[config.mk]
export PLATFORM = ihp-sg13g2
export DESIGN_NAME = seg7_scan_driver
export DESIGN_NICKNAME = d
export VERILOG_FILES = /design/src/rtl/seg7_scan_driver.sv
export SDC_FILE = /design/constraint.sdc
export NUM_CORES = 1
export LEC_CHECK = 0
export BUFFER_PORTS_ARGS = -buffer_cell sg13g2_buf_2
export CORE_MARGIN = 24
export CORE_UTILIZATION = 50
export CTS_BUF_LIST = sg13g2_buf_16
export DETAILED_ROUTE_END_ITERATION = 6
export HOLD_SLACK_MARGIN = 0.1
export PLACE_DENSITY_LB_ADDON = 0.3
export SLEW_MARGIN = 20
export SYNTH_ARGS = -nofsm -noshare
export SYNTH_HDL_FRONTEND = slang
export SYNTH_SLANG_ARGS = --single-unit
[constraint.sdc]
create_clock -name clk -period 1.35 [get_ports clk]
set_clock_uncertainty 0.1 [all_clocks]
set_input_delay 0.2025 -clock clk [delete_from_list [all_inputs] [get_ports clk]]
set_output_delay 0.2025 -clock clk [all_outputs]
set_load 0.005 [all_outputs]
[src/rtl/seg7_scan_driver.sv]
// Time-multiplexed driver for a common-segment 4-digit seven-segment display.
// A LOAD/SHOW/BLANK scan FSM walks digit0..digit3 from a per-frame shadow copy of the inputs.
module seg7_scan_driver #(
    parameter int DIGIT_CYCLES = 10000,
    parameter int BLANK_CYCLES = 100
) (
    input  logic       clk,
    input  logic       rst,
    input  logic [3:0] digit0,
    input  logic [3:0] digit1,
    input  logic [3:0] digit2,
    input  logic [3:0] digit3,
    input  logic [3:0] dp,
    input  logic       lz_blank,
    input  logic       en,
    output logic [3:0] an,
    output logic [7:0] seg,
    output logic       frame_done
);

    localparam int CNT_MAX = (DIGIT_CYCLES > BLANK_CYCLES) ?
                             ((DIGIT_CYCLES > 2) ? DIGIT_CYCLES : 2) :
                             ((BLANK_CYCLES > 2) ? BLANK_CYCLES : 2);
    localparam int CW = $clog2(CNT_MAX);

    localparam logic [CW-1:0] DIGIT_LAST = CW'(DIGIT_CYCLES - 1);
    localparam logic [CW-1:0] BLANK_LAST = CW'((BLANK_CYCLES > 0) ? (BLANK_CYCLES - 1) : 0);

    localparam logic [1:0] LOAD  = 2'd0;
    localparam logic [1:0] SHOW  = 2'd1;
    localparam logic [1:0] BLANK = 2'd2;

    logic [1:0]    state_q, state_d;
    logic [1:0]    idx_q, idx_d;
    logic [CW-1:0] cnt_q, cnt_d;

    logic [15:0]   shd_digits_q;
    logic [3:0]    shd_dp_q;
    logic          shd_lz_q;

    logic [3:0]    an_q, an_d;
    logic [7:0]    seg_q, seg_d;
    logic          frame_done_q, frame_done_d;

    function automatic logic [6:0] hex7(input logic [3:0] v);
        logic [6:0] s;
        case (v)
            4'h0: s = 7'h40;
            4'h1: s = 7'h79;
            4'h2: s = 7'h24;
            4'h3: s = 7'h30;
            4'h4: s = 7'h19;
            4'h5: s = 7'h12;
            4'h6: s = 7'h02;
            4'h7: s = 7'h78;
            4'h8: s = 7'h00;
            4'h9: s = 7'h10;
            4'hA: s = 7'h08;
            4'hB: s = 7'h03;
            4'hC: s = 7'h46;
            4'hD: s = 7'h21;
            4'hE: s = 7'h06;
            default: s = 7'h0E;
        endcase
        return s;
    endfunction

    // A digit is a leading zero when it and every digit to its left are zero; digit0 always shows.
    function automatic logic lz_suppress(input logic lz, input logic [15:0] digits,
                                         input logic [1:0] pos);
        logic sup;
        case (pos)
            2'd3:    sup = lz && (digits[15:12] == 4'h0);
            2'd2:    sup = lz && (digits[15:8] == 8'h00);
            2'd1:    sup = lz && (digits[15:4] == 12'h000);
            default: sup = 1'b0;
        endcase
        return sup;
    endfunction

    // Step the scan to the next digit, or back to LOAD once digit3 is done.
    always_comb begin
        state_d = state_q;
        idx_d   = idx_q;
        cnt_d   = cnt_q;
        case (state_q)
            LOAD: begin
                state_d = SHOW;
                idx_d   = 2'd0;
                cnt_d   = '0;
            end
            SHOW: begin
                if (cnt_q == DIGIT_LAST) begin
                    cnt_d = '0;
                    if (BLANK_CYCLES == 0) begin
                        if (idx_q == 2'd3) begin
                            state_d = LOAD;
                            idx_d   = 2'd0;
                        end else begin
                            state_d = SHOW;
                            idx_d   = idx_q + 2'd1;
                        end
                    end else begin
                        state_d = BLANK;
                    end
                end else begin
                    cnt_d = cnt_q + 1'b1;
                end
            end
            BLANK: begin
                if (cnt_q == BLANK_LAST) begin
                    cnt_d = '0;
                    if (idx_q == 2'd3) begin
                        state_d = LOAD;
                        idx_d   = 2'd0;
                    end else begin
                        state_d = SHOW;
                        idx_d   = idx_q + 2'd1;
                    end
                end else begin
                    cnt_d = cnt_q + 1'b1;
                end
            end
            default: begin
                state_d = LOAD;
                idx_d   = 2'd0;
                cnt_d   = '0;
            end
        endcase
    end

    always_comb begin
        logic [3:0] cur_digit;
        cur_digit    = shd_digits_q[{idx_q, 2'b00} +: 4];
        an_d         = 4'hF;
        seg_d        = 8'hFF;
        frame_done_d = (state_q == LOAD);
        if ((state_q == SHOW) && en) begin
            an_d       = ~(4'b0001 << idx_q);
            seg_d[7]   = ~shd_dp_q[idx_q];
            seg_d[6:0] = lz_suppress(shd_lz_q, shd_digits_q, idx_q) ? 7'h7F : hex7(cur_digit);
        end
    end

    always_ff @(posedge clk) begin
        if (rst) begin
            state_q      <= LOAD;
            idx_q        <= 2'd0;
            cnt_q        <= '0;
            shd_digits_q <= '0;
            shd_dp_q     <= '0;
            shd_lz_q     <= 1'b0;
            an_q         <= 4'hF;
            seg_q        <= 8'hFF;
            frame_done_q <= 1'b0;
        end else begin
            state_q      <= state_d;
            idx_q        <= idx_d;
            cnt_q        <= cnt_d;
            an_q         <= an_d;
            seg_q        <= seg_d;
            frame_done_q <= frame_done_d;
            if (state_q == LOAD) begin
                shd_digits_q <= {digit3, digit2, digit1, digit0};
                shd_dp_q     <= dp;
                shd_lz_q     <= lz_blank;
            end
        end
    end

    assign an         = an_q;
    assign seg        = seg_q;
    assign frame_done = frame_done_q;

endmodule

==> run_results.csv, run 1 <==
group,metric,value,unit
place,io_buffers,36,
layout,n_fill_cell,432,
run_status,outcome,"finished clean",
synth,synth_seq_area_share,55.3,%
layout,nets,402,
cts,cts_sinks,52,
timing,fmax,790,MHz
critical_path,critPathMaxFanout,7,
floorplanning,fp-row-count,24,
critical_path,crit_buf_inv,0,
global_routing,grt_pass1_wl,12500,um
timing,rsz0062_at_grt,"no",
critical_path,arrival,1.18,ns
cts,root_buffer,"buf_16",
floorplanning,core-area,8670,sq um
hold_path,hold_depth,3,
timing,setup_viol,0,
detailed_routing,drt_iter0_drc,97,
critical_path,crit_path_max_incr_delay,0.36,ns
critical_path,crit_chain,"mux4_1 > and2_1 > a21oi_1 > or2_1 > nand3_1",
critical_path,critPathLaunch,"idx_q[1]",
critical_path,worst-path-stages,5,
critical_path,worst_path_max_delay_cell,"mux4_1",
cts,post_cts_resized,0,
cts,clk_pin_slew_worst_paths,0.02,ns
detailed_routing,drc,0,
cts,insertion_delay,0.16,ns
timing,fin_crit_sh,93.8,%
floorplanning,io_pins,37,
synth,postSynthAreaPerCell,17.4,sq um
timing,tightest_slew,0.412,ns
critical_path,cp-end-kind,"flip-flop",
timing,tns,0,ns
synth,syn-instance-count,265,
floorplanning,dieWidth,144,um
cts,cts_tree,"done",
power_and_ir_drop,power-per-cell-area,632,nW/um^2
power_and_ir_drop,ir_drop,7930,uV
cts,htreeDepth,3,
floorplanning,start_util,53.1,%
hold_path,hp-start,"digit1[1]",
critical_path,cp_top_family,"multiplexers",
layout,drive_above_1_share,12.9,%
detailed_routing,vias,1960,
floorplanning,taps,0,
synth,ys_ff_latch,52,
timing,fanout_violations,0,
critical_path,crit_type,"reg -> reg",
synth,syn_area,4600,sq um
detailed_routing,vias_per_cell,5.16,
critical_path,reg2regPathDepth,5,
timing,whs,0.116,ns
hold_path,min_path_type,"in -> reg",
layout,syn_to_final_growth,26.9,%
timing,slew_headroom,83.6,%
synth,yosys_warnings,1,
critical_path,r2r_end,"seg[6]",
floorplanning,dieArea,20700,sq um
global_routing,overflow,0,
synth,ys_types,29,
layout,n_antenna_cell,0,
critical_path,start_kind,"flip-flop",
detailed_routing,drtPass1Iterations,5,
cts,clockBufferDepth,2,
floorplanning,die_h,144,um
timing,fin_crit,1.27,ns
global_routing,grt_pass1_vias,2094,
timing,hold_viol,0,
detailed_routing,wire_per_inst,20.4,um
hold_path,hold_path_end,"shd_digits_q[5]",
critical_path,r2r_slack,0.08,ns
global_routing,antenna_found_initial,0,
detailed_routing,drt-total-wl,7760,um
detailed_routing,final_antenna_net_count,0,
critical_path,r2r_start,"idx_q[1]",
global_routing,grt_util_all_layers,5.51,%
job,cap_viol_max_count,0,
place,hpwl,6090,um
power_and_ir_drop,cellLeakagePower,208,nW
global_routing,grt_max_degree,9,
place,gp_congestion,0.483,
critical_path,crit_required,1.27,ns
cts,numCtsBuffers,9,
timing,drv_slew,0,
[per-layer routing]
metal	vias to the layer above	track usage, %	routed length, um
Metal1	1125	-	-
Metal2	805	13.9	4250
Metal3	30	8.71	3390
Metal4	0	0	121
Metal5	-	0	0
[placed cells by master (no fill, tap or decap), drive strengths merged]
cell         synthesis  layout
a21o                 3       3
a21oi               29      29
a22oi                3       3
and2                 5       5
buf                 13      72
dfrbpq              52      52
dlygate4sd3          0       1
inv                  3       7
mux4                 5       5
nand2               58      58
nand2b               7       7
nand3               14      14
nand3b               2       2
nand4                6       6
nor2                26      26
nor2b                6       6
nor3                 1       1
nor4                 4       4
o21ai                8       8
or2                  3       3
or3                  1       1
or4                  2       2
tiehi                1      52
xnor2                7       7
xor2                 6       6
[what timing repair did]
item / 4_1_cts / 5_1_grt
setup endpoints to repair: 0 / 2
hold buffers: 1 / 0
setup buffers: 0 / 5
endpoints found under the hold margin: 1 / 0
[synth_stat cells]
master    number  share of area (%)
nor2b_1        5               0.99
dfrbpq_1      52                 55
and2_1         5               0.99
o21ai_1        8                1.6
buf_2          1               0.20
or3_1          1               0.28
mux4_1         5                4.1
nand2b_1       7                1.4
nor3_1         1               0.20
nor2_1        26                4.1
nand4_1        6                1.4
nor4_1         3               0.71
nand3_1       14                2.8
nor4_2         1               0.47
nand2_1       58                9.1
or2_1          3               0.59
nand3b_1       2               0.55
tiehi          1               0.16
a21o_1         3               0.83
buf_1         10                1.6
or4_1          2               0.63
a21oi_1       29                5.7
nor2b_2        1               0.28
buf_4          1               0.32
a22oi_1        3               0.71
inv_1          3               0.35
xor2_1         6                1.9
xnor2_1        7                2.2
buf_8          1               0.51
[power by group]
group          switching (mW)  total [mW]  internal, mW
clock network           0.425        1.40         0.977
logic                  0.0952       0.168        0.0728
registers              0.0202        2.12          2.10
total                   0.541        3.69          3.15
[metrics by stage]
step                      instance area, sq um  power [mW]  utilization (%)  setup slack, ns  cells
after floorplan                           4970        2.23                -            0.195    316
after global placement                    5360        2.29             61.8            0.134    361
after detailed placement                  5360        2.29             61.8           0.0841    361
after CTS                                 5800        3.71             67.0           0.0847    375
after global routing                      5840        3.80             67.4          0.00228    380
final                                     5840        3.69             67.4           0.0836    380
[flip-flops by register name (all words and copies together), names as in the netlist]
signal	flops
an	4
state_q	2
seg	8
shd_lz_q	1
shd_dp_q	4
frame_done	1
shd_digits_q	16
idx_q	2
cnt_q	14
[worst min-delay path: cells and delay by family]
| family | cells | cell delay (ns) |
|---|---|---|
| simple gates | 1 | 0.03 |
| buf+inv | 1 | 0.06 |
| compound gates | 1 | 0.05 |
[how the worst max path moves through the flow]
stage | to | slack, ns
3_5_place_dp | seg[0] | 0.08
2_1_floorplan | cnt_q[5] | 0.19
3_3_place_gp | seg[5] | 0.13
5_1_grt | seg[5] | 0.002
6_report | seg[6] | 0.08
4_1_cts | seg[0] | 0.08
[cell families after synthesis]
group | after synthesis | synth area share, %
compound gates | 43 | 8.83
flops | 52 | 55.3
other cells | 1 | 0.158
xor+xnor | 13 | 4.10
mux | 5 | 4.14
simple gates | 135 | 24.5
buf+inv | 16 | 2.96
[final cells by class]
class	count	area [sq um]	share of cell area [%]
Inverter	3	16.3	0.280
Timing Repair Buffer	64	557	9.54
Clock buffer	9	408	6.99
Tie cell	52	377	6.46
Clock inverter	4	21.8	0.373
Sequential cell	52	2550	43.6
Multi-Input combinational cell	196	1910	32.7
Power figures use the tool's default switching activity.
==> run 2, diff against run 1 <==
ABC_AREA = 0   (was not set)
CORE_UTILIZATION = 45   (was 50)
clock period = 1.3 ns   (was 1.35 ns; I/O delays follow)
==> run 2 against run 1 <==
Sequential share of layout area is 1.2 points lower. First-iteration DRC count up 20%. Via count is 8.4% higher. Cell count up 3.2%.
==> run_results.csv, run 2 (synthesis gave the netlist of run 1 again) <==
group,metric,value,unit
critical_path,crit_required,1.24,ns
timing,tightest_slew,0.281,ns
floorplanning,die_h,149,um
critical_path,r2r_start,"cnt_q[0]",
floorplanning,io_pins,37,
floorplanning,dieArea,22200,sq um
floorplanning,dieWidth,149,um
timing,fin_crit,1.23,ns
floorplanning,fp-row-count,26,
critical_path,cp-end-kind,"flip-flop",
detailed_routing,vias_per_cell,5.42,
timing,hold_viol,0,
place,place_inst,361,
power_and_ir_drop,finalPower,3.86,mW
place,io_buffers,36,
floorplanning,start_util,46.5,%
hold_path,min_path_type,"in -> reg",
timing,slew_headroom,88.8,%
layout,n_antenna_cell,0,
layout,post-route-util,60.8,%
detailed_routing,wire_per_inst,20.6,um
hold_path,hp-start,"digit1[3]",
cts,numCtsBuffers,9,
global_routing,overflow,0,
global_routing,grt_max_degree,9,
layout,syn_to_final_growth,30.9,%
power_and_ir_drop,ir_drop,8620,uV
timing,fmax,814,MHz
detailed_routing,drtPass1Iterations,4,
layout,final_cell_mix,"nand2_1 (58), tiehi (52), dfrbpq_1 (48), buf_2 (41), a21oi_1 (28)",
timing,fanout_violations,0,
global_routing,grt_busiest_layer,"Metal2",
detailed_routing,final_antenna_net_count,0,
power_and_ir_drop,cellLeakagePower,277,nW
critical_path,critPathLaunch,"cnt_q[0]",
cts,cts_sinks,52,
cts,insertion_delay,0.16,ns
critical_path,endpoint,"idx_q[1]",
detailed_routing,vias,2124,
place,hpwl,5970,um
cts,root_buffer,"buf_16",
cts,clockBufferDepth,2,
place,gp_congestion,0.507,
detailed_routing,drt-total-wl,8080,um
global_routing,grt_pass1_vias,2101,
global_routing,grtUsagemetal2,13.6,%
timing,whs,0.111,ns
hold_path,hold_depth,3,
layout,nets,414,
critical_path,r2r_end,"idx_q[1]",
global_routing,grt_pass1_wl,12800,um
layout,largest_reg_flops,16,
critical_path,reg2regPathDepth,7,
critical_path,r2r_slack,0.07,ns
layout,largest_register,"shd_digits_q",
critical_path,arrival,1.17,ns
global_routing,grt_util_all_layers,5.19,%
detailed_routing,drc,0,
critical_path,crit_type,"reg -> reg",
floorplanning,core-area,9910,sq um
layout,drive_above_1_share,15.3,%
timing,fin_crit_sh,94.4,%
layout,finalNonFillerCells,392,
detailed_routing,drt_iter0_drc,116,
global_routing,globalRoutemetal4Util,0.147,%
critical_path,critPathMaxFanout,4,
floorplanning,taps,0,
power_and_ir_drop,power-per-cell-area,641,nW/um^2
cts,cts_tree,"done",
global_routing,use_metal3,7.73,%
timing,drv_slew,0,
cts,htreeDepth,3,
critical_path,start_kind,"flip-flop",
layout,final_common_cell,"nand2_1",
job,cap_viol_max_count,0,
timing,setup_viol,0,
cts,clk_pin_slew_worst_paths,0.02,ns
run_status,outcome,"finished clean",
global_routing,antenna_found_initial,0,
[run 2: cell types whose count changed in the layout (fill, tap and decap cells not counted), sizes merged]
cell and change:
buf +4, dlygate4sd3 +8
[run 2: critical path, stage by stage (launching register included)]
cell,delay (ns)
dfrbpq_2,0.20
buf_2,0.09
nand4_1,0.16
nor4_2,0.21
buf_1,0.12
a21oi_1,0.06
o21ai_1,0.09
a21oi_1,0.07
[run 2: what timing repair did]
item                                   in CTS  in global routing
hold buffers                                9                  0
endpoints found under the hold margin       9                  0
setup buffers                               0                  9
setup endpoints to repair                   0                 16
resized for setup                           0                  9
[run 2: worst min path at each step]
stage | to | slack [ns]
final | shd_digits_q[7] | 0.11
after floorplan | shd_digits_q[2] | 0.17
after global routing | shd_digits_q[2] | 0.11
after CTS | shd_digits_q[14] | 0.10
after global placement | shd_dp_q[3] | 0.19
after detailed placement | shd_dp_q[3] | 0.19
[run 2: layer usage]
layer	wire length, um	vias to the layer above	share of wire (%)
Metal4	318	0	3.9
Metal3	3450	53	43
Metal5	0	-	0
Metal1	-	1149	-
Metal2	4310	922	53
[run 2: final cells by class]
class / count / area, sq um
sequential: 52 / 2550
inverter: 3 / 16.3
fill: 531 / 3880
clock buffer: 9 / 408
timing repair buffer: 76 / 722
multi-input combinational: 196 / 1930
clock inverter: 4 / 21.8
tie: 52 / 377
[run 2: stage by stage]
stage               setup slack [ns]  TNS [ns]  instance area, sq um
floorplan                      0.145         0                  4970
global placement              0.0647         0                  5350
detailed placement            0.0518         0                  5350
CTS                           0.0119         0                  5930
global route                 -0.0110   -0.0110                  6030
finish                        0.0722         0                  6030
[run 2: power breakdown]
group	switching (mW)	total, mW	internal [mW]
Clock	0.455	1.47	1.01
Sequential	0.0209	2.20	2.18
Combinational	0.101	0.190	0.0891
==> run 3, diff against run 2 <==
MAX_ROUTING_LAYER = Metal4   (was not set)
==> run 3 against run 2 <==
Final area is 0.12% higher. Flip-flop and latch count is the same. Critical path type unchanged. Hold slack improved by 0.00056 ns. Register-to-register slack worse by 0.03 ns. Clock-buffer cell count stayed put. Global-route usage up 2.0 points. Critical path depth decreased by 1. Sequential share of layout area decreased by 0.051 points. Utilization grew 0.073 points. Wire length increased by 0.89%. Maximum frequency decreased by 2.4%.
==> run_results.csv, run 3 (synthesis gave the netlist of run 1 again) <==
group,metric,value,unit
cts,cts_sinks,52,
cts,clk_pin_slew_worst_paths,0.02,ns
job,cap_viol_max_count,0,
floorplanning,dieWidth,149,um
place,place_inst,361,
critical_path,crit_chain,"mux4_1 > buf_2 > nand2b_1 > a21oi_1 > o21ai_1 > nand4_1",
cts,clockBufferDepth,2,
layout,finalNonFillerCells,393,
floorplanning,start_util,46.5,%
critical_path,cp-end-kind,"flip-flop",
critical_path,r2r_start,"idx_q[1]",
cts,insertion_delay,0.16,ns
detailed_routing,drt-total-wl,8150,um
critical_path,crit_type,"reg -> reg",
layout,n_fill_cell,531,
run_status,outcome,"finished clean",
layout,syn_to_final_growth,31.1,%
detailed_routing,drc,0,
layout,n_antenna_cell,0,
layout,largest_reg_flops,16,
timing,tns,0,ns
timing,fanout_violations,0,
critical_path,start_kind,"flip-flop",
floorplanning,io_pins,37,
cts,htreeDepth,3,
hold_path,hp-start,"digit0[2]",
layout,final_cell_mix,"nand2_1 (58), tiehi (52), dfrbpq_1 (48), buf_2 (41), a21oi_1 (28)",
place,gp_congestion,0.606,
critical_path,reg2regPathDepth,6,
global_routing,grt_pass1_vias,2107,
floorplanning,die_h,149,um
timing,hold_viol,0,
place,hpwl,5970,um
critical_path,cp_top_family,"multiplexers",
place,io_buffers,36,
floorplanning,fp-row-count,26,
timing,setup_viol,0,
layout,largest_register,"shd_digits_q",
detailed_routing,wire_per_inst,20.7,um
timing,slew_headroom,87.9,%
layout,regArea,2550,sq um
hold_path,min_path_type,"in -> reg",
critical_path,r2r_slack,0.04,ns
critical_path,crit_buf_inv,1,
hold_path,hold_path_end,"shd_digits_q[2]",
layout,drive_above_1_share,15.3,%
detailed_routing,vias_per_cell,5.34,
timing,drv_slew,0,
global_routing,overflow,0,
floorplanning,taps,0,
floorplanning,dieArea,22200,sq um
hold_path,hold_depth,3,
critical_path,arrival,1.18,ns
critical_path,worst_path_max_delay_cell,"mux4_1",
global_routing,grt_max_degree,9,
timing,fin_crit_sh,96.8,%
timing,tightest_slew,0.302,ns
cts,cts_tree,"done",
floorplanning,core-area,9910,sq um
detailed_routing,drt_iter0_drc,132,
global_routing,antenna_found_initial,0,
detailed_routing,drtPass1Iterations,4,
detailed_routing,final_antenna_net_count,0,
timing,fin_crit,1.26,ns
layout,final_common_cell,"nand2_1",
cts,numCtsBuffers,9,
global_routing,grt_util_all_layers,7.22,%
critical_path,critPathMaxFanout,6,
power_and_ir_drop,cellLeakagePower,276,nW
global_routing,grt_pass1_wl,12800,um
power_and_ir_drop,ir_drop,8680,uV
layout,nets,415,
layout,multiInputGateArea,1930,sq um
critical_path,r2r_end,"seg[0]",
power_and_ir_drop,power-per-cell-area,640,nW/um^2
cts,root_buffer,"buf_16",
critical_path,crit_path_max_incr_delay,0.34,ns
detailed_routing,vias,2099,
timing,fmax,795,MHz
critical_path,crit_required,1.22,ns
[run 3: cell count changes in the layout (fill, tap and decap cells not counted)]
cell	change
buf_1	+1
[run 3: tightest hold or removal path, delay by kind of cell]
| kind | cells | cell delay, ns |
|---|---|---|
| simple gates | 1 | 0.03 |
| buf+inv | 1 | 0.06 |
| compound gates | 1 | 0.05 |
[run 3: area by class of cell]
| type | instances | share of cell area [%] |
|---|---|---|
| flip-flops and latches | 52 | 42.3 |
| multi-input cells | 196 | 31.9 |
| repair buffers | 77 | 12.1 |
| clock buffers | 9 | 6.77 |
| tie cells | 52 | 6.26 |
| clock inverters | 4 | 0.361 |
| inverters | 3 | 0.271 |
[run 3: what timing repair did]
item	in CTS	in global routing
resized for setup	0	9
setup buffers	0	10
endpoints found under the hold margin	9	0
endpoints found under the setup margin	0	16
hold buffers	9	0
[run 3: power by group]
part	total (mW)	switching, mW	internal [mW]
Clock	1.47	0.456	1.01
Sequential	2.20	0.0207	2.18
Combinational	0.192	0.102	0.0895
Total	3.86	0.579	3.28
[run 3: worst max-delay path by stage]
stage                         from  slack (ns)  cells past startpoint       end
after floorplan           cnt_q[4]        0.14                      5  cnt_q[5]
after global placement    idx_q[0]        0.06                      5    seg[5]
after detailed placement  idx_q[1]        0.05                      6    seg[0]
after CTS                 idx_q[0]        0.01                      5    seg[0]
after global routing      idx_q[1]       -0.02                      6    seg[0]
final                     idx_q[1]        0.04                      6    seg[0]
[run 3: stage by stage]
stage / setup WS (ns) / util [%] / hold slack, ns / cell area (sq um) / power, mW
2_1_floorplan: 0.145 / - / 0.174 / 4970 / 2.31
3_3_place_gp: 0.0647 / 54.0 / 0.190 / 5350 / 2.37
3_5_place_dp: 0.0518 / 54.0 / 0.195 / 5350 / 2.38
4_1_cts: 0.0119 / 59.8 / 0.103 / 5930 / 3.88
5_1_grt: -0.0215 / 60.9 / 0.111 / 6030 / 3.97
6_report: 0.0421 / 60.9 / 0.112 / 6030 / 3.86
[run 3: layer usage]
layer | global-route usage (%) | routed length, um | vias to the layer above
Metal1 | - | - | 1149
Metal2 | 13.7 | 4510 | 917
Metal3 | 7.69 | 3440 | 33
Metal4 | 0.147 | 210 | 0
Metal5 | - | 0 | -
